The PDK used here is ASAP7 with modified .lib files: the timing, capacitance and power values were changed, while the .lef, .gds and wire RC files are unchanged. All results below are for the modified .lib, and differ from what the original PDK gives.

===== config.mk =====
export PLATFORM = asap7
export DESIGN_NAME = puf_auth_verifier
export DESIGN_NICKNAME = d
export VERILOG_FILES = /design/src/rtl/puf_pkg.sv /design/src/rtl/puf_hd_popcount.sv /design/src/rtl/puf_auth_verifier.sv
export SDC_FILE = /design/constraint.sdc
export NUM_CORES = 1
export LEC_CHECK = 0
export ABC_AREA = 1
export BUFFER_PORTS_ARGS = -buffer_cell BUFx4_ASAP7_75t_R
export CAP_MARGIN = 20
export CORE_ASPECT_RATIO = 0.6
export CORE_MARGIN = 2
export CORE_UTILIZATION = 60
export CORNER = TC
export CTS_BUF_LIST = BUFx16f_ASAP7_75t_R
export DETAILED_ROUTE_END_ITERATION = 6
export PLACE_DENSITY_LB_ADDON = 0.2
export SETUP_SLACK_MARGIN = 50.0
export SLEW_MARGIN = 5
export SYNTH_ARGS = -nofsm -noshare
export SYNTH_HDL_FRONTEND = slang
export SYNTH_SLANG_ARGS = --single-unit
export TC_NLDM_LIB_FILES = /design/modified/asap7sc7p5t_AO_RVT_TT_nldm_211120.lib /design/modified/asap7sc7p5t_INVBUF_RVT_TT_nldm_220122.lib /design/modified/asap7sc7p5t_OA_RVT_TT_nldm_211120.lib /design/modified/asap7sc7p5t_SIMPLE_RVT_TT_nldm_211120.lib /design/modified/asap7sc7p5t_SEQ_RVT_TT_nldm_220123.lib

===== constraint.sdc =====
# times in ps, capacitances in fF
create_clock -name clk -period 750 [get_ports clk]
set_clock_uncertainty 5 [all_clocks]
set_input_delay 150 -clock clk [delete_from_list [all_inputs] [get_ports clk]]
set_output_delay 150 -clock clk [all_outputs]
set_load 0.5 [all_outputs]

===== src/rtl/puf_pkg.sv =====
// Shared types and default widths for the ring-oscillator PUF verifier.
package puf_pkg;

  localparam int CHAL_W_DEF = 5;
  localparam int RESP_W_DEF = 8;

  typedef enum logic [2:0] {
    IDLE,
    CLEAR,
    MEASURE,
    SETTLE,
    COMPARE,
    FINISH
  } state_e;

endpackage


===== src/rtl/puf_hd_popcount.sv =====
// Combinational Hamming distance between a captured PUF response and its reference.
module puf_hd_popcount #(
  parameter int RESP_W = 8,
  parameter int POP_W  = $clog2(RESP_W + 1)
) (
  input  logic [RESP_W-1:0] resp,
  input  logic [RESP_W-1:0] expected,
  output logic [POP_W-1:0]  distance
);

  logic [RESP_W-1:0] diff;

  assign diff = resp ^ expected;

  // NOTE: combinational blocks use blocking '=' and assign a default first so no latch is inferred.
  always_comb begin
    distance = '0;
    for (int i = 0; i < RESP_W; i++) begin
      distance = distance + POP_W'(diff[i]);
    end
  end

endmodule


===== src/rtl/puf_auth_verifier.sv =====
// PUF verifier: sequences challenges, times measurement windows, and scores responses
// against the enrolled references by total Hamming distance.
module puf_auth_verifier
  import puf_pkg::*;
#(
  parameter int N_CHAL    = 8,
  parameter int CHAL_W    = CHAL_W_DEF,
  parameter int RESP_W    = RESP_W_DEF,
  parameter int WINDOW    = 16,
  parameter int HD_THRESH = 6,
  parameter int HD_W      = $clog2(N_CHAL * RESP_W + 1),
  parameter int IDX_W     = $clog2(N_CHAL)
) (
  input  logic              clk,
  input  logic              reset,
  input  logic              enroll_we,
  input  logic [IDX_W-1:0]  enroll_idx,
  input  logic [RESP_W-1:0] enroll_data,
  input  logic              start,
  input  logic [CHAL_W-1:0] chal_seed,
  output logic [CHAL_W-1:0] puf_challenge,
  output logic              puf_en,
  output logic              puf_clr,
  input  logic [RESP_W-1:0] puf_response,
  output logic              busy,
  output logic              done,
  output logic              pass,
  output logic [HD_W-1:0]   hd_total
);

  localparam int POP_W      = $clog2(RESP_W + 1);
  localparam int SETTLE_CYC = 3;
  localparam int CNT_MAX    = (WINDOW > SETTLE_CYC) ? WINDOW : SETTLE_CYC;
  localparam int CNT_W      = $clog2(CNT_MAX);

  state_e            state;
  logic [CHAL_W-1:0] seed;
  logic [IDX_W-1:0]  idx;
  logic [CNT_W-1:0]  cnt;
  logic [HD_W-1:0]   hd_acc;
  logic [RESP_W-1:0] resp_sync1;
  logic [RESP_W-1:0] resp_sync2;
  logic [RESP_W-1:0] resp_q;
  logic [RESP_W-1:0] ref_mem [N_CHAL];
  logic [POP_W-1:0]  hd_step;
  logic              accept_ok;

  // Outputs trail the state by one register stage, so busy also covers the cycle after FINISH.
  assign accept_ok = (state == IDLE) && !busy;

  // NOTE: the reference store is reset explicitly because a reset must discard enrolled data.
  always_ff @(posedge clk or posedge reset) begin
    if (reset) begin
      for (int i = 0; i < N_CHAL; i++) begin
        ref_mem[i] <= '0;
      end
    end else if (accept_ok && enroll_we) begin
      ref_mem[enroll_idx] <= enroll_data;
    end
  end

  // puf_response comes from free-running oscillator counters, hence the two-flop synchronizer.
  always_ff @(posedge clk or posedge reset) begin
    if (reset) begin
      resp_sync1 <= '0;
      resp_sync2 <= '0;
    end else begin
      resp_sync1 <= puf_response;
      resp_sync2 <= resp_sync1;
    end
  end

  puf_hd_popcount #(
    .RESP_W(RESP_W),
    .POP_W (POP_W)
  ) u_popcount (
    .resp    (resp_q),
    .expected(ref_mem[idx]),
    .distance(hd_step)
  );

  // NOTE: sequential state uses non-blocking '<=' so every register samples pre-edge values.
  always_ff @(posedge clk or posedge reset) begin
    if (reset) begin
      state         <= IDLE;
      seed          <= '0;
      idx           <= '0;
      cnt           <= '0;
      hd_acc        <= '0;
      resp_q        <= '0;
      puf_challenge <= '0;
      puf_en        <= 1'b0;
      puf_clr       <= 1'b0;
      busy          <= 1'b0;
      done          <= 1'b0;
      pass          <= 1'b0;
      hd_total      <= '0;
    end else begin
      puf_clr       <= (state == CLEAR);
      puf_en        <= (state == MEASURE);
      busy          <= (state != IDLE);
      done          <= (state == FINISH);
      puf_challenge <= (state == IDLE || state == FINISH) ? '0 : seed + CHAL_W'(idx);

      case (state)
        IDLE: begin
          if (start && accept_ok) begin
            seed     <= chal_seed;
            idx      <= '0;
            hd_acc   <= '0;
            pass     <= 1'b0;
            hd_total <= '0;
            state    <= CLEAR;
          end
        end
        CLEAR: begin
          cnt   <= CNT_W'(WINDOW - 1);
          state <= MEASURE;
        end
        MEASURE: begin
          // One down-counter times both the measurement window and the settle interval.
          if (cnt == '0) begin
            cnt   <= CNT_W'(SETTLE_CYC - 1);
            state <= SETTLE;
          end else begin
            cnt <= cnt - 1'b1;
          end
        end
        SETTLE: begin
          if (cnt == '0) begin
            resp_q <= resp_sync2;
            state  <= COMPARE;
          end else begin
            cnt <= cnt - 1'b1;
          end
        end
        COMPARE: begin
          hd_acc <= hd_acc + HD_W'(hd_step);
          if (idx == IDX_W'(N_CHAL - 1)) begin
            state <= FINISH;
          end else begin
            idx   <= idx + 1'b1;
            state <= CLEAR;
          end
        end
        FINISH: begin
          pass     <= (hd_acc <= HD_W'(HD_THRESH));
          hd_total <= hd_acc;
          state    <= IDLE;
        end
        default: state <= IDLE;
      endcase
    end
  end

endmodule

===== asap7_excerpts/config.mk =====
# From asap7/config.mk (excerpt)
# The design's config.mk overrides what is set with ?=.
export DONT_USE_CELLS          = *x1p*_ASAP7* *xp*_ASAP7*
export DONT_USE_CELLS          += SDF* ICG*
export MIN_ROUTING_LAYER       ?= M2
export MIN_CLK_ROUTING_LAYER   ?= M4
export MAX_ROUTING_LAYER       ?= M7

===== asap7_excerpts/tech.lef =====
# From asap7/lef/asap7_tech_1x_201209.lef (excerpt)
LAYER M1
  TYPE ROUTING ;
  DIRECTION VERTICAL ;
  PITCH 0.036 ;
  WIDTH 0.018 ;
END M1
LAYER M2
  TYPE ROUTING ;
  DIRECTION HORIZONTAL ;
  WIDTH 0.018 ;
  PITCH 0.045 0.036 ;
END M2
LAYER M3
  TYPE ROUTING ;
  DIRECTION VERTICAL ;
  PITCH 0.036 ;
  WIDTH 0.018 ;
END M3
LAYER M4
  TYPE ROUTING ;
  DIRECTION HORIZONTAL ;
  PITCH 0.048 ;
  WIDTH 0.024 ;
END M4
LAYER M5
  TYPE ROUTING ;
  DIRECTION VERTICAL ;
  PITCH 0.048 ;
  WIDTH 0.024 ;
END M5
LAYER M6
  TYPE ROUTING ;
  DIRECTION HORIZONTAL ;
  PITCH 0.064 ;
  WIDTH 0.032 ;
END M6
LAYER M7
  TYPE ROUTING ;
  DIRECTION VERTICAL ;
  PITCH 0.064 ;
  WIDTH 0.032 ;
  TYPE ROUTING ;
  DIRECTION VERTICAL ;
END M7
# From asap7/lef/asap7sc7p5t_28_R_1x_220121a.lef (excerpt)
SITE asap7sc7p5t
  CLASS CORE ;
  SIZE 0.054 BY 0.270 ;
END asap7sc7p5t

===== asap7_excerpts/setRC.tcl =====
# From asap7/setRC.tcl (excerpt)
# Resistance in kohm and capacitance in fF, per um of wire. Final timing uses extracted values instead.
set_layer_rc -layer M2 -resistance 4.62311E-02 -capacitance 1.84542E-01
set_layer_rc -layer M3 -resistance 3.63251E-02 -capacitance 1.53955E-01
set_layer_rc -layer M4 -resistance 2.03083E-02 -capacitance 1.89434E-01
set_layer_rc -layer M5 -resistance 1.93005E-02 -capacitance 1.71593E-01
set_layer_rc -layer M6 -resistance 1.18619E-02 -capacitance 1.76146E-01
set_layer_rc -layer M7 -resistance 1.25311E-02 -capacitance 1.47030E-01
set_wire_rc -signal -resistance 3.23151E-02 -capacitance 1.73323E-01
set_wire_rc -clock -resistance 5.13971E-02 -capacitance 1.44549E-01

===== asap7_excerpts/modified/cells.lib =====
/* modified .lib: these are not the original PDK's values */
/* Excerpt of the modified library that the flow read. Cells: for some kinds of gate, the type with
   the most total area after synthesis (run 1). Some cells of the worst setup path after layout (run
   1) are included. Delay tables are given for some arcs of that path, cut to the rows and columns
   near its slews and loads. Where several tables fit an arc's edges, the slowest sets its delay;
   tables that set no delay on this path are left out. Further tables are examples, with their first
   few index points only. Units and nominal conditions, the same in each file, are given once.
   Everything else is left out. */
/* /design/modified/asap7sc7p5t_AO_RVT_TT_nldm_211120.lib (modified) */
library (asap7sc7p5t_AO_RVT_TT_nldm_211120) {
  delay_model : table_lookup;
  capacitive_load_unit (1,ff);
  leakage_power_unit : "1pW";
  time_unit : "1ps";
  voltage_unit : "1V";
  nom_voltage : 0.7;
  lu_table_template (delay_template_7x7_x1) {
    variable_1 : input_net_transition;
    variable_2 : total_output_net_capacitance;
  }
  cell (AO21x1_ASAP7_75t_R) {
    area : 0.08748;
    leakage_power () {
      value : 57.0265;
    }
    pin (Y) {
      direction : output;
      function : "(A1 * A2) + (B)";
    }
    pin (A1) {
      direction : input;
      capacitance : 0.517103;
    }
    pin (A2) {
      direction : input;
      capacitance : 0.530119;
    }
    pin (B) {
      direction : input;
      capacitance : 0.530785;
    }
  }
  cell (AOI21x1_ASAP7_75t_R) {
    area : 0.11664;
    pin (Y) {
      direction : output;
      function : "(!A1 * !B) + (!A2 * !B)";
      timing () {
        related_pin : "A2";
        timing_sense : negative_unate;
        timing_type : combinational;
        cell_fall (delay_template_7x7_x1) {
          index_1 ("10, 20, 40");
          index_2 ("1.44, 2.88");
          values ( \
            "13.7012, 18.8028", \
            "16.4345, 21.772", \
            "20.6387, 26.8542" \
          );
        }
      }
    }
    pin (A1) {
      direction : input;
      capacitance : 1.03464;
    }
    pin (A2) {
      direction : input;
      capacitance : 0.895859;
    }
    pin (B) {
      direction : input;
      capacitance : 1.05496;
    }
  }
}
/* /design/modified/asap7sc7p5t_INVBUF_RVT_TT_nldm_220122.lib (modified) */
library (asap7sc7p5t_INVBUF_RVT_TT_nldm_211120) {
  lu_table_template (delay_template_7x7_x1) {
    variable_1 : input_net_transition;
    variable_2 : total_output_net_capacitance;
  }
  cell (BUFx2_ASAP7_75t_R) {
    area : 0.0729;
    leakage_power () {
      value : 106.412;
    }
    pin (Y) {
      direction : output;
      function : "A";
    }
    pin (A) {
      direction : input;
      capacitance : 0.502222;
    }
  }
  cell (BUFx3_ASAP7_75t_R) {
    area : 0.08748;
    pin (Y) {
      direction : output;
      function : "A";
      timing () {
        related_pin : "A";
        timing_sense : positive_unate;
        timing_type : combinational;
        cell_fall (delay_template_7x7_x1) {
          index_1 ("10, 20, 40");
          index_2 ("1.44, 2.88");
          values ( \
            "16.3163, 18.3041", \
            "19.6, 21.5704", \
            "25.1235, 27.1963" \
          );
        }
      }
    }
    pin (A) {
      direction : input;
      capacitance : 0.591815;
    }
  }
  cell (INVx1_ASAP7_75t_R) {
    area : 0.04374;
    leakage_power () {
      value : 40.4155;
    }
    pin (Y) {
      direction : output;
      function : "!A";
      timing () {
        related_pin : "A";
        timing_sense : negative_unate;
        timing_type : combinational;
        cell_fall (delay_template_7x7_x1) {
          index_1 ("40, 80");
          index_2 ("0.72, 1.44, 2.88");
          values ( \
            "16.3209, 21.9218, 30.2373", \
            "21.3497, 29.173, 40.8318" \
          );
        }
      }
    }
    pin (A) {
      direction : input;
      capacitance : 0.533138;
    }
  }
}
/* /design/modified/asap7sc7p5t_OA_RVT_TT_nldm_211120.lib (modified) */
library (asap7sc7p5t_OA_RVT_TT_nldm_211120) {
  lu_table_template (delay_template_7x7_x1) {
    variable_1 : input_net_transition;
    variable_2 : total_output_net_capacitance;
  }
  power_lut_template (power_template_7x7_x1) {
    variable_1 : input_transition_time;
    variable_2 : total_output_net_capacitance;
  }
  cell (OA21x2_ASAP7_75t_R) {
    area : 0.10206;
    leakage_power () {
      value : 72.907;
    }
    pin (Y) {
      direction : output;
      function : "(A1 * B) + (A2 * B)";
      internal_power () {
        related_pin : "B";
        when : "(!A1 * A2)";
        rise_power (power_template_7x7_x1) {
          index_1 ("5, 10, 20");
          index_2 ("1.44, 2.88, 5.76");
          values ( \
            "0.161334, 0.16913, 0.177041", \
            "0.157895, 0.165456, 0.173568", \
            "0.154008, 0.157508, 0.166319" \
          );
        }
      }
    }
    pin (A1) {
      direction : input;
      capacitance : 0.427107;
    }
    pin (A2) {
      direction : input;
      capacitance : 0.450366;
    }
    pin (B) {
      direction : input;
      capacitance : 0.440944;
    }
  }
  cell (OAI21x1_ASAP7_75t_R) {
    area : 0.11664;
    pin (Y) {
      direction : output;
      function : "(!A1 * !A2) + (!B)";
      timing () {
        related_pin : "A2";
        timing_sense : negative_unate;
        timing_type : combinational;
        cell_rise (delay_template_7x7_x1) {
          index_1 ("10, 20, 40");
          index_2 ("0.72, 1.44, 2.88");
          values ( \
            "13.3276, 16.5698, 23.0088", \
            "16.1405, 19.6179, 26.056", \
            "20.2588, 24.4096, 31.8155" \
          );
        }
      }
    }
    pin (A1) {
      direction : input;
      capacitance : 0.856548;
    }
    pin (A2) {
      direction : input;
      capacitance : 0.733423;
    }
    pin (B) {
      direction : input;
      capacitance : 0.963031;
    }
  }
}
/* /design/modified/asap7sc7p5t_SIMPLE_RVT_TT_nldm_211120.lib (modified) */
library (asap7sc7p5t_SIMPLE_RVT_TT_nldm_211120) {
  lu_table_template (delay_template_7x7_x1) {
    variable_1 : input_net_transition;
    variable_2 : total_output_net_capacitance;
  }
  power_lut_template (power_template_7x7_x1) {
    variable_1 : input_transition_time;
    variable_2 : total_output_net_capacitance;
  }
  cell (AND2x2_ASAP7_75t_R) {
    area : 0.08748;
    leakage_power () {
      value : 107.846;
    }
    pin (Y) {
      direction : output;
      function : "(A * B)";
      timing () {
        related_pin : "A";
        timing_sense : positive_unate;
        timing_type : combinational;
        cell_rise (delay_template_7x7_x1) {
          index_1 ("5, 10");
          index_2 ("1.44, 2.88, 5.76");
          values ( \
            "26.0967, 30.9089, 39.2697", \
            "27.7235, 32.5212, 40.9141" \
          );
        }
      }
    }
    pin (A) {
      direction : input;
      capacitance : 0.463993;
    }
    pin (B) {
      direction : input;
      capacitance : 0.505269;
    }
  }
  cell (FAx1_ASAP7_75t_R) {
    area : 0.20412;
    leakage_power () {
      value : 108.216;
    }
    pin (CON) {
      direction : output;
      function : "(!A * !B) + (!A * !CI) + (!B * !CI)";
    }
    pin (SN) {
      direction : output;
      function : "(A * B * !CI) + (A * !B * CI) + (!A * B * CI) + (!A * !B * !CI)";
      timing () {
        related_pin : "CON";
        timing_sense : negative_unate;
        timing_type : combinational_rise;
        when : "(!A * !B * CI)";
        cell_rise (delay_template_7x7_x1) {
          index_1 ("20, 40");
          index_2 ("0.72, 1.44");
          values ( \
            "15.6709, 19.8405", \
            "20.6335, 25.9363" \
          );
        }
      }
    }
    pin (A) {
      direction : input;
      capacitance : 1.27887;
    }
    pin (B) {
      direction : input;
      capacitance : 1.3977;
    }
    pin (CI) {
      direction : input;
      capacitance : 1.04612;
    }
  }
  cell (NAND2x1_ASAP7_75t_R) {
    area : 0.08748;
    leakage_power () {
      value : 47.4425;
    }
    pin (Y) {
      direction : output;
      function : "(!A) + (!B)";
      timing () {
        related_pin : "B";
        timing_sense : negative_unate;
        timing_type : combinational;
        cell_rise (delay_template_7x7_x1) {
          index_1 ("10, 20");
          index_2 ("1.44, 2.88, 5.76");
          values ( \
            "13.3003, 19.2327, 30.8981", \
            "16.9477, 22.878, 34.4919" \
          );
        }
      }
      internal_power () {
        related_pin : "B";
        rise_power (power_template_7x7_x1) {
          index_1 ("5, 10");
          index_2 ("0.72, 1.44, 2.88");
          values ( \
            "0.197773, 0.20564, 0.212012", \
            "0.189992, 0.196156, 0.203286" \
          );
        }
      }
    }
    pin (A) {
      direction : input;
      capacitance : 0.92087;
    }
    pin (B) {
      direction : input;
      capacitance : 0.921008;
    }
  }
  cell (NOR2x1_ASAP7_75t_R) {
    area : 0.08748;
    leakage_power () {
      value : 39.3901;
    }
    pin (Y) {
      direction : output;
      function : "(!A * !B)";
      timing () {
        related_pin : "B";
        timing_sense : negative_unate;
        timing_type : combinational;
        cell_fall (delay_template_7x7_x1) {
          index_1 ("5, 10, 20, 40");
          index_2 ("0.72, 1.44, 2.88");
          values ( \
            "9.9662, 13.3114, 19.7059", \
            "12.1416, 15.4659, 22.036", \
            "15.654, 19.8777, 26.6218", \
            "20.4729, 26.2297, 35.1138" \
          );
        }
      }
    }
    pin (A) {
      direction : input;
      capacitance : 0.700952;
    }
    pin (B) {
      direction : input;
      capacitance : 0.712026;
    }
  }
  cell (OR3x1_ASAP7_75t_R) {
    area : 0.08748;
    leakage_power () {
      value : 67.1748;
    }
    pin (Y) {
      direction : output;
      function : "(A) + (B) + (C)";
      timing () {
        related_pin : "A";
        timing_sense : positive_unate;
        timing_type : combinational;
        cell_rise (delay_template_7x7_x1) {
          index_1 ("5, 10");
          index_2 ("0.72, 1.44");
          values ( \
            "15.9656, 19.638", \
            "17.9765, 21.6419" \
          );
        }
      }
    }
    pin (A) {
      direction : input;
      capacitance : 0.603339;
    }
    pin (B) {
      direction : input;
      capacitance : 0.564123;
    }
    pin (C) {
      direction : input;
      capacitance : 0.564415;
    }
  }
  cell (TIEHIx1_ASAP7_75t_R) {
    area : 0.04374;
    leakage_power () {
      value : 0.403343;
    }
    pin (H) {
      direction : output;
      function : "1";
    }
  }
  cell (XOR2x2_ASAP7_75t_R) {
    area : 0.16038;
    leakage_power () {
      value : 208.187;
    }
    pin (Y) {
      direction : output;
      function : "(A * !B) + (!A * B)";
      timing () {
        related_pin : "A";
        timing_sense : negative_unate;
        timing_type : combinational;
        when : "B";
        cell_fall (delay_template_7x7_x1) {
          index_1 ("20, 40, 80, 160");
          index_2 ("1.44, 2.88");
          values ( \
            "36.5965, 40.1878", \
            "41.335, 44.9172", \
            "47.6773, 51.2786", \
            "56.1731, 59.8051" \
          );
        }
      }
    }
    pin (A) {
      direction : input;
      capacitance : 0.635378;
    }
    pin (B) {
      direction : input;
      capacitance : 0.670701;
    }
  }
}
/* /design/modified/asap7sc7p5t_SEQ_RVT_TT_nldm_220123.lib (modified) */
library (asap7sc7p5t_SEQ_RVT_TT_nldm_220123) {
  lu_table_template (delay_template_7x7) {
    variable_1 : input_net_transition;
    variable_2 : total_output_net_capacitance;
  }
  power_lut_template (passive_power_template_7x1) {
    variable_1 : input_transition_time;
  }
  cell (DFFASRHQNx1_ASAP7_75t_R) {
    area : 0.37908;
    leakage_power () {
      value : 124.079;
    }
    pin (QN) {
      direction : output;
      function : "IQN";
      timing () {
        related_pin : "CLK";
        timing_sense : non_unate;
        timing_type : rising_edge;
        cell_fall (delay_template_7x7) {
          index_1 ("5, 10");
          index_2 ("0.72, 1.44, 2.88, 5.76");
          values ( \
            "51.27, 56.9703, 65.8718, 79.0324", \
            "52.9472, 58.6607, 67.5665, 80.727" \
          );
        }
      }
    }
    pin (CLK) {
      direction : input;
      capacitance : 0.421238;
      internal_power () {
        when : "(!D * !RESETN * !SETN * !QN)";
        rise_power (passive_power_template_7x1) {
          index_1 ("5, 10, 20");
          values ( \
            "0.210941, 0.208645, 0.20479" \
          );
        }
      }
    }
    pin (D) {
      direction : input;
      capacitance : 0.511128;
    }
    pin (RESETN) {
      direction : input;
      capacitance : 0.673209;
    }
    pin (SETN) {
      direction : input;
      capacitance : 0.9823;
    }
    ff (IQN,IQNN) {
      clear : "!SETN";
      clocked_on : "CLK";
      next_state : "!D";
      preset : "!RESETN";
    }
  }
}

The following results are with the modified .lib, not the original.
---- Use of the excerpt's cells after synthesis (run 1) ----
cells by type
  cell type         count  area (um^2)
  DFFASRHQNx1       127    48.143
  NAND2x1           94     8.223
  OA21x2            47     4.797
  INVx1             105    4.593
  AO21x1            52     4.549
  NOR2x1            46     4.024
  OAI21x1           25     2.916
  AND2x2            27     2.362
  AOI21x1           18     2.100
  BUFx2             26     1.895
  XOR2x2            9      1.443
  FAx1              6      1.225
  OR3x1             12     1.050
  BUFx3             4      0.350
  TIEHIx1           1      0.044
  other types (24)  75     9.958
  all cells         674    97.671

---- Slew, load and delay along the final worst setup path (run 1) ----
Loads are pin plus wire capacitance. Wire resistance can move a delay away from a plain table lookup.
launch
  path kind ............................... reg-to-reg
  launch clock arrival .................... 48.2 ps
arcs
  cell type    arc        edge in and out  wire delay to the input (ps)  slew at the input (ps)  load capacitance (fF)  arc delay (ps)  arrival at the output (ps)
  DFFASRHQNx1  CLK to QN  rise to fall     0.0                           9.1                     2.37                   64.0            112.2
  BUFx3        A to Y     fall to fall     0.3                           34.4                    2.72                   25.3            137.8
  INVx5        A to Y     fall to rise     0.3                           10.5                    12.08                  18.6            156.6
  NOR2x1       B to Y     rise to fall     1.1                           31.0                    0.92                   19.7            177.4
  OAI21x1      A2 to Y    fall to rise     0.1                           21.6                    2.09                   22.9            200.3
  NAND2x1      B to Y     rise to fall     0.2                           31.8                    1.10                   13.8            214.2
  NAND2x1      B to Y     fall to rise     0.1                           15.8                    2.70                   20.5            234.8
  NAND3x1      A to Y     rise to fall     0.2                           36.7                    1.03                   14.3            249.4
  NAND2x1      B to Y     fall to rise     0.1                           17.7                    4.39                   28.0            277.5
  XOR2x2       A to Y     rise to fall     0.1                           47.3                    1.20                   41.9            319.5
  FAx1         CI to CON  fall to rise     0.1                           13.4                    2.33                   32.2            351.8
  FAx1         CON to SN  rise to fall     0.0                           56.6                    1.44                   24.9            376.7
  FAx1         A to CON   fall to rise     0.1                           44.7                    1.51                   34.8            411.6
  FAx1         CON to SN  rise to fall     0.0                           46.6                    0.83                   19.0            430.6
  INVx1        A to Y     fall to rise     0.1                           31.0                    1.85                   24.8            455.4
  FAx1         B to CON   rise to fall     0.2                           30.0                    1.49                   26.8            482.4
  FAx1         CON to SN  fall to rise     0.0                           31.9                    0.86                   19.6            502.0
  BUFx3        A to Y     rise to rise     0.1                           37.1                    1.77                   22.6            524.7
  NOR2x1       B to Y     rise to fall     0.1                           9.4                     2.42                   19.6            544.4
  FAx1         CI to CON  fall to rise     0.2                           38.1                    1.22                   31.5            576.1
  INVx1        A to Y     rise to fall     0.0                           43.2                    1.15                   20.1            596.2
  NAND3x1      C to Y     fall to rise     0.1                           22.1                    1.68                   24.6            621.0
  AOI21x1      A2 to Y    rise to fall     0.1                           28.7                    2.38                   21.9            643.0
  XOR2x1       A to Y     fall to fall     0.2                           32.3                    0.83                   35.7            678.9
  OAI21x1      A2 to Y    fall to rise     0.1                           21.6                    0.57                   15.7            694.7
end of the path
  arrival time ............................ 694.7 ps
  required time ........................... 772.1 ps
  path slack .............................. 77.4 ps

The following results are with the modified .lib, not the original.
==> run_results.csv, run 1 <==
group,metric,value,unit
status,status,"finished, final reports clean",
job,drv_cap,0,
critical_path,cp.required,772,ps
synthesis,yosysSeqAreaShare,49.29,%
cts,numCtsBuffers,17,
routing,vias,6607,
routing,wl_per_cell,2.101,microns
routing,initialDrtViolationCount,255,
synthesis,yosys-top-cells-area,"DFFASRHQNx1 49%, NAND2x1 8.4%, OA21x2 4.9%",
timing,period_minus_slack,672.6,ps
cells_and_area,regArea,48.14,sq um
power,power.density,8594,mW/mm^2
cells_and_area,final_layout_size_suffix_gt1_share,22.43,%
timing,rsz0062_at_grt,"no",
synthesis,synth_top_area_cell,"DFFASRHQNx1",
timing,worst_pin_slew,215.4,ps
synthesis,synth_top_area_share,49.29,%
cts,h-tree-depth,4,
routing,vias_per_cell,7.120,
floorplan,core.rowCount,36,
cells_and_area,area_delta_synth_final,18.53,%
synthesis,synth_flop_cell,"DFFASRHQNx1",
critical_path,cp.arrival,695,ps
cts,clk_pin_slew_worst_paths,10,ps
synthesis,ys_ff_latch,127,
global_routing,grt_pass1_wl,3141,microns
placed_design,port_buffers,44,
cts,root_buffer,"BUFx16f",
cells_and_area,fill_cells,756,
timing,clock.fmax,1.487,GHz
cts,clk_path_buf_depth,2,
floorplan,die_area,284.2,sq um
critical_path,worstSetupStartpointType,"register",
timing,setup-tns-final,0,ps
floorplan,design.core.area,159.6,sq um
timing,drv_slew,0,
synthesis,ys_warn_count,1,
synthesis,ys_types,39,
floorplan,initial_core_util,61.21,%
synthesis,ys_async_sr_fraction,100.0,%
timing,hold_viol,0,
power,p_leak,0.04954,uW
hold_path,hp-class,"reg2reg",
power,vdd_drop_max,5.917,mV
timing,relSlewSlack,32.70,%
cells_and_area,instances_no_fill,928,
critical_path,crit_path_max_fanout,11,
routing,first_pass_iters,4,
timing,setup_violations,0,
synthesis,syn_avg_cell_area,0.1449,sq um
routing,post-route-drc-count,0,
synthesis,synth_area,97.67,sq um
critical_path,cp-end-kind,"register",
cts,cts_tree,"built",
global_routing,grt_usage,8.490,%
synthesis,syn-instance-count,674,
global_routing,grt.overflow.total,0,
placed_design,dpl.cell_count,890,
placed_design,gp_congestion,0.5861,
cells_and_area,antenna_cells,0,
routing,wl,1950,microns
cells_and_area,nets,877,
placed_design,place.detailed.hpwl,1423,microns
timing,final.period_utilization,89.68,%
floorplan,ios,45,
critical_path,critPathKind,"reg2reg",
routing,ant_nets,0,
cts,insertion_delay,52,ps
floorplan,die_width,20.47,microns
global_routing,grt_pass1_vias,6070,
global_routing,grt_max_degree,77,
cells_and_area,multi_input_area,41.51,sq um
cts,cts_sinks,127,
cells_and_area,final_cell_mix,"127 x DFFASRHQNx1, 127 x TIEHIx1, 104 x INVx1",
floorplan,die_h,13.88,microns
## cell type report
type	instances	share of cell area (%)
multi-input combinational	402	35.86
tap	72	1.814
tie	127	4.798
sequential	127	41.59
clock inverter	14	1.650
clock buffer	18	4.987
timing repair buffer	58	4.987
inverter	110	4.320
## synth_stat cells, drive strengths merged, types with 5 or more instances
library cell,number
AND2,27
AND3,10
AO21,52
AO221,5
AO32,12
AOI21,18
BUF,34
DFFASRHQN,127
FA,6
INV,110
NAND2,95
NAND3,14
NOR2,48
OA21,47
OAI21,25
OR3,12
XOR2,11
## final timing paths
check | to | slack (ps) | cells past startpoint | startpoint
worst max-delay path | hd_acc[4] | 77 | 21 | idx[0]
worst min-delay path | resp_sync2[6] | 41 | 1 | resp_sync1[6]
worst max register to register | hd_acc[4] | 77 | 21 | idx[0]
worst min register to register | resp_sync2[6] | 41 | 1 | resp_sync1[6]
max in group asynchronous | ref_mem[26] | 446 | 3 | reset
min in group asynchronous | resp_sync1[6] | 136 | 2 | reset
## registers in the layout, summed over array words and instances, names as in the netlist
name and count:
resp_sync1 8, ref_mem 64, hd_acc 7, puf_clr 1, pass 1, state 3
resp_sync2 8, idx 3, puf_en 1, cnt 4, resp_q 8, seed 5
busy 1, puf_challenge 5, hd_total 7, done 1
## metal layers
| metal | routed length (microns) | up-vias | global-route usage [%] |
|---|---|---|---|
| M6 | 0 | 0 | 0 |
| M1 | - | 2341 | - |
| M2 | 724 | 3720 | 21.55 |
| M4 | 266 | 39 | 2.450 |
| M7 | 0 | - | 0 |
| M3 | 928 | 507 | 16.01 |
| M5 | 31 | 0 | 1.698 |
## what timing repair did
item / 4_1_cts / 5_1_grt
setup endpoints to repair: 3 / 4
gates resized for setup: 1 / 3
pin swaps: 2 / 3
gates cloned: 0 / 0
setup buffers: 2 / 4
hold buffers: 0 / 0
## cells by family after synthesis
| logic type | share of synthesized area (%) |
|---|---|
| compound gates | 18.54 |
| xor+xnor | 2.179 |
| fa+ha+maj | 1.523 |
| buf+inv | 8.165 |
| flops | 49.29 |
| other cells | 0.04478 |
| simple gates | 20.26 |
## where the power goes
part,switching (uW),internal [uW],total (uW)
Combinational,339,239,578
Sequential,28.4,182,211
Clock,97.6,109,206
Total,465,530,995
## critical path, cell delays in order, from the launching register on
cell	delay, ps
DFFASRHQNx1	64
BUFx3	25
INVx5	19
NOR2x1	20
OAI21x1	23
NAND2x1	14
NAND2x1	20
NAND3x1	14
NAND2x1	28
XOR2x2	42
FAx1	57
FAx1	54
INVx1	25
FAx1	46
BUFx3	23
NOR2x1	20
FAx1	31
INVx1	20
NAND3x1	25
AOI21x1	22
XOR2x1	36
OAI21x1	16
## stage by stage
step / hold slack (ps) / area [sq um] / utilization (%) / setup WS (ps) / power (uW)
6_report: 40.94 / 115.8 / 72.55 / 77.41 / 994.9
2_1_floorplan: 42.02 / 103.2 / - / 72.00 / 692.5
3_3_place_gp: 42.23 / 107.5 / 67.36 / 42.90 / 735.1
4_1_cts: 41.26 / 115.4 / 72.30 / 55.01 / 977.0
3_5_place_dp: 42.53 / 107.5 / 67.36 / 11.11 / 750.5
5_1_grt: 42.44 / 115.8 / 72.55 / 51.08 / 1036
Power figures use the tool's default switching activity.
==> run 2, diff against run 1 <==
==> constraint.sdc (replaced) <==
# times in ps, capacitances in fF
create_clock -name clk -period 750 [get_ports clk]
set_clock_uncertainty 5 [all_clocks]
set_input_delay 75 -clock clk [delete_from_list [all_inputs] [get_ports clk]]
set_output_delay 75 -clock clk [all_outputs]
set_load 0.5 [all_outputs]
The following results are with the modified .lib, not the original.
==> run 2 against run 1 <==
  * Worst hold slack lost 16 ps
  * Routed wire length grew 1.2%
  * Fmax down 2.4%
  * Non-clock buffer count grew 3
  * Global-route usage about the same
  * First-iteration DRC count decreased by 18%
==> run_results.csv, run 2 (synthesis results as in run 1) <==
group,metric,value,unit
floorplan,ios,45,
power,clkPwrFrac,20.0,%
placed_design,port_buffers,44,
cts,cts_tree,"built",
floorplan,core.rowCount,36,
critical_path,r2r_slack,61,ps
global_routing,grt_max_degree,71,
critical_path,critPathKind,"reg2reg",
placed_design,place.detailed.hpwl,1386,microns
cells_and_area,nets,880,
cells_and_area,area_delta_synth_final,18.53,%
routing,wl_per_cell,2.119,microns
cells_and_area,final_layout_size_suffix_gt1_share,22.93,%
cells_and_area,final_cell_mix,"127 x DFFASRHQNx1, 127 x TIEHIx1, 103 x INVx1",
cts,root_buffer,"BUFx16f",
routing,first_pass_iters,4,
cts,clk_path_buf_depth,2,
timing,setup_violations,0,
cts,h-tree-depth,4,
timing,hold_viol,0,
critical_path,cp.arrival,709,ps
power,power_frac_comb,59.1,%
power,power,1006,uW
timing,relSlewSlack,35.33,%
hold_path,whs_path_depth,1,
cells_and_area,largest_register_ffs,64,
power,vdd_drop_max,6.189,mV
cts,clk_pin_slew_worst_paths,12,ps
critical_path,worstSetupStartpointType,"register",
power,power_frac_seq,20.9,%
cts,numCtsBuffers,17,
cells_and_area,multi_input_area,41.57,sq um
critical_path,critPathLaunch,"idx[1]",
floorplan,die_area,284.2,sq um
cells_and_area,antenna_cells,0,
floorplan,initial_core_util,61.21,%
power,p_switching,471.0,uW
routing,wl,1973,microns
timing,final.period_utilization,91.93,%
power,p_leak,0.04971,uW
cells_and_area,design_area,115.8,sq um
cells_and_area,top_register,"ref_mem",
timing,drv_slew,0,
critical_path,cp.required,770,ps
global_routing,grt_pass1_wl,3121,microns
cells_and_area,fill_cells,734,
critical_path,crit_path_max_fanout,18,
power,swShare,46.81,%
critical_path,cp-end-kind,"register",
routing,ant_nets,0,
floorplan,die_h,13.88,microns
timing,worst_pin_slew,207.0,ps
floorplan,design.core.area,159.6,sq um
power,power.internal,535.2,uW
job,drv_cap,0,
global_routing,grt_usage,8.464,%
hold_path,hp-class,"in2reg",
floorplan,die_width,20.47,microns
routing,post-route-drc-count,0,
cts,insertion_delay,52,ps
global_routing,grt.overflow.total,0,
global_routing,grt_pass1_vias,5929,
timing,clock.fmax,1.450,GHz
status,status,"finished, final reports clean",
placed_design,dpl.cell_count,890,
placed_design,postPlaceCellArea,107.5,sq um
timing,period_minus_slack,689.4,ps
cells_and_area,regArea,48.14,sq um
timing,setup-tns-final,0,ps
routing,vias_per_cell,7.079,
cts,cts_sinks,127,
timing,hold_ws,24.60,ps
critical_path,worstRegToRegCells,19,
critical_path,r2r_start,"idx[1]",
placed_design,gp_congestion,0.5870,
critical_path,worst_r2r_endpoint,"hd_acc[4]",
power,power.density,8692,mW/mm^2
routing,initialDrtViolationCount,210,
timing,rsz0062_at_grt,"no",
cells_and_area,instances_no_fill,931,
routing,vias,6591,
critical_path,endpoint,"hd_acc[4]",
-- run 2: final cells by class --
class                   instances  share of cell area [%]
tie cells                     127                   4.798
well taps                      72                   1.814
multi-input cells             402                   35.91
repair buffers                 61                   5.302
clock buffers                  17                   4.710
clock inverters                15                   1.562
inverters                     110                   4.320
flip-flops and latches        127                   41.59
-- run 2: critical path, stage by stage (launching register included) --
cell         delay, ps
DFFASRHQNx1         62
BUFx4f              34
NOR2x2              22
BUFx3               29
INVx2               19
OAI21x1             17
OAI21x1             15
NAND2x1             18
XOR2x2              42
FAx1                69
FAx1                54
INVx1               21
FAx1                52
NOR2x1              32
FAx1                38
INVx1               23
NAND3x1             26
AOI21x1             22
XOR2x1              37
OAI21x1             18
-- run 2: how the worst min path moves through the flow --
stage                               start             to  slack [ps]
after floorplan             resp_sync1[0]  resp_sync2[0]          42
after global placement      resp_sync1[5]  resp_sync2[5]          42
after detailed placement    resp_sync1[0]  resp_sync2[0]          42
after CTS                 puf_response[5]  resp_sync1[5]          23
after global routing      puf_response[5]  resp_sync1[5]          24
final                     puf_response[5]  resp_sync1[5]          25
-- run 2: metal layers --
| layer | wire, microns | track usage [%] | vias to the layer above |
|---|---|---|---|
| M4 | 283 | 2.657 | 45 |
| M5 | 30 | 1.443 | 0 |
| M6 | 0 | 0 | 0 |
| M3 | 921 | 15.66 | 536 |
| M7 | 0 | 0 | - |
| M1 | - | - | 2347 |
| M2 | 737 | 21.87 | 3663 |
-- run 2: what timing repair did --
action,CTS,global route
endpoints found under the setup margin,4,3
setup buffers,3,5
resized for setup,4,4
gates cloned,0,1
hold buffers,0,0
pin swaps,3,5
-- run 2: power groups by stage --
stage	logic, uW	registers (uW)	clock network, uW
global placement	523	212	0
finish	594	210	202
CTS	557	212	202
global route	624	213	209
detailed placement	536	213	0
floorplan	484	209	0
-- run 2: through the flow --
stage          setup slack [ps]  util, %
2_1_floorplan             72.00        -
3_3_place_gp              21.67    67.36
3_5_place_dp             0.8811    67.36
4_1_cts                   51.90    72.11
5_1_grt                   39.15    72.55
6_report                  60.55    72.55
==> run 3, diff against run 2 <==
--- a/config.mk
+++ b/config.mk
@@ -6,7 +6,6 @@
 export NUM_CORES = 1
 export LEC_CHECK = 0
 export ABC_AREA = 1
-export BUFFER_PORTS_ARGS = -buffer_cell BUFx4_ASAP7_75t_R
 export CAP_MARGIN = 20
 export CORE_ASPECT_RATIO = 0.6
 export CORE_MARGIN = 2
@@ -14,6 +13,7 @@
 export CORNER = TC
 export CTS_BUF_LIST = BUFx16f_ASAP7_75t_R
 export DETAILED_ROUTE_END_ITERATION = 6
+export DONT_BUFFER_PORTS = 1
 export PLACE_DENSITY_LB_ADDON = 0.2
 export SETUP_SLACK_MARGIN = 50.0
 export SLEW_MARGIN = 5
==> constraint.sdc (replaced) <==
# times in ps, capacitances in fF
create_clock -name clk -period 740 [get_ports clk]
set_clock_uncertainty 5 [all_clocks]
set_input_delay 74 -clock clk [delete_from_list [all_inputs] [get_ports clk]]
set_output_delay 74 -clock clk [all_outputs]
set_load 0.5 [all_outputs]
The following results are with the modified .lib, not the original.
==> run 3 against run 2 <==
  * Highest routed layer unchanged
  * Register-to-register slack better by 11 ps
  * Count of clock-buffer cells in the layout rose by 1
  * Sequential share of layout area increased by 1.1 points
  * Worst setup slack gained 11 ps
  * Largest cell class unchanged
  * Die area stayed put
  * Global-route usage fell by 0.20 points
  * First-iteration DRC count shrank 22%
  * Critical endpoint is now hd_acc[6]
==> run_results.csv, run 3 (synthesis results as in run 1) <==
group,metric,value,unit
critical_path,worst_r2r_endpoint,"hd_acc[6]",
cts,cts_sinks,127,
floorplan,core.rowCount,36,
cells_and_area,utilization,70.69,%
cts,root_buffer,"BUFx16f",
cells_and_area,largest_register_ffs,64,
critical_path,cpMostUsedCell,"FAx1",
routing,wl_per_cell,2.204,microns
cells_and_area,final_layout_size_suffix_gt1_share,19.85,%
placed_design,place.detailed.hpwl,1398,microns
cts,numCtsBuffers,17,
floorplan,ios,45,
hold_path,min_from,"puf_response[6]",
global_routing,busiest_layer,"M2",
timing,clock.fmax,1.495,GHz
timing,drv_slew,0,
cts,h-tree-depth,4,
cts,insertion_delay,51,ps
critical_path,endpoint,"hd_acc[6]",
routing,ant_nets,0,
timing,setup_ws,71.24,ps
timing,hold_viol,0,
routing,first_pass_iters,4,
global_routing,grt.overflow.total,0,
timing,period_minus_slack,668.8,ps
critical_path,r2r_slack,71,ps
job,drv_cap,0,
hold_path,hp-class,"in2reg",
global_routing,grt_max_degree,66,
critical_path,path_cells,"BUFx6f, NOR2x2, NAND2x1, NAND2x1, OAI21x1, BUFx3, NAND3x1, NAND2x1, XOR2x2, FAx1, FAx1, INVx1, FAx1, NOR2x1, FAx1, BUFx3, BUFx3, OAI21x1, NAND3x1, OR2x2, OAI21x1",
floorplan,initial_core_util,61.21,%
routing,vias_per_cell,7.090,
global_routing,m4_usage,2.629,%
power,power.density,9020,mW/mm^2
timing,setup_violations,0,
cells_and_area,antenna_cells,0,
cts,clk_path_buf_depth,2,
critical_path,r2r_start,"idx[1]",
critical_path,cp-end-kind,"register",
cts,postCtsHoldBufs,0,
critical_path,cp.required,763,ps
placed_design,port_buffers,0,
routing,initialDrtViolationCount,163,
critical_path,worstRegToRegCells,21,
critical_path,crit_path_max_fanout,18,
floorplan,die_area,284.2,sq um
power,vdd_drop_max,6.822,mV
cells_and_area,area_delta_synth_final,15.48,%
critical_path,worst_path_largest_cell_delay,64,ps
cts,clk_pin_slew_worst_paths,10,ps
timing,final.period_utilization,90.37,%
power,p_leak,0.04678,uW
cells_and_area,final_cell_mix,"127 x DFFASRHQNx1, 127 x TIEHIx1, 104 x INVx1",
cells_and_area,nets,847,
routing,post-route-drc-count,0,
power,power,1017,uW
critical_path,critPathLaunch,"idx[1]",
critical_path,crit_cells,21,
floorplan,die_width,20.47,microns
global_routing,grt_pass1_vias,5776,
global_routing,grt_usage,8.263,%
cts,cts_tree,"built",
floorplan,die_h,13.88,microns
placed_design,gp_congestion,0.5954,
cells_and_area,top_register,"ref_mem",
timing,relSlewSlack,34.96,%
floorplan,design.core.area,159.6,sq um
timing,worst_pin_slew,208.1,ps
global_routing,grt_pass1_wl,3027,microns
routing,vias,6367,
global_routing,grt_use_m2,20.28,%
routing,wl,1979,microns
timing,rsz0062_at_grt,"no",
critical_path,worstSetupStartpointType,"register",
global_routing,grtUsagem3,15.93,%
critical_path,cp.arrival,691,ps
placed_design,dpl.cell_count,846,
placed_design,dp_slack,1.350,ps
status,status,"finished, final reports clean",
cells_and_area,instances_no_fill,898,
critical_path,critPathKind,"reg2reg",
critical_path,crit_path_top_delay_cell,"DFFASRHQNx1",
timing,setup-tns-final,0,ps
critical_path,critPathBufInv,5,
critical_path,cpLargestDelayFamily,"adder cells",
[run 3: cell types whose count changed in the layout (fill, tap and decap cells not counted), sizes merged]
| cell | previous run | this run |
|---|---|---|
| INV | 123 | 121 |
| CKINVDC | 2 | 3 |
| BUF | 78 | 46 |
[run 3: layer usage]
layer,wire length (microns),vias to the layer above
M7,0,-
M1,-,2281
M5,36,0
M3,966,490
M4,257,44
M2,718,3552
M6,0,0
[run 3: power by group]
part	total, uW	switching [uW]	internal, uW
clock network	209	98.9	111
logic	594	345	249
registers	214	28.8	185
total	1020	473	545
[run 3: area by class of cell]
class	instances	area, sq um
multi-input combinational	402	41.63
clock buffer	18	5.774
timing repair buffer	28	2.624
clock inverter	14	1.750
sequential	127	48.14
tie	127	5.555
tap	72	2.100
fill	773	46.77
inverter	110	5.220
[run 3: what timing repair did]
item	CTS	global route
gates cloned	0	2
endpoints found under the hold margin	0	0
setup endpoints to repair	4	2
setup buffers	5	13
resized for setup	1	7
pin swaps	5	17
[run 3: worst min path at each step]
stage,end,slack [ps],cells after the start
6_report,resp_sync1[6],5,0
5_1_grt,resp_sync1[3],2,0
4_1_cts,resp_sync1[2],2,0
3_5_place_dp,resp_sync2[1],42,1
3_3_place_gp,resp_sync2[5],43,1
2_1_floorplan,resp_sync2[0],42,1
[run 3: metrics by stage]
stage | hold slack [ps] | cell area (sq um)
floorplan | 42.02 | 103.2
global route | 2.101 | 112.8
global placement | 42.59 | 103.1
detailed placement | 42.49 | 103.1
CTS | 1.710 | 111.1
finish | 5.273 | 112.8
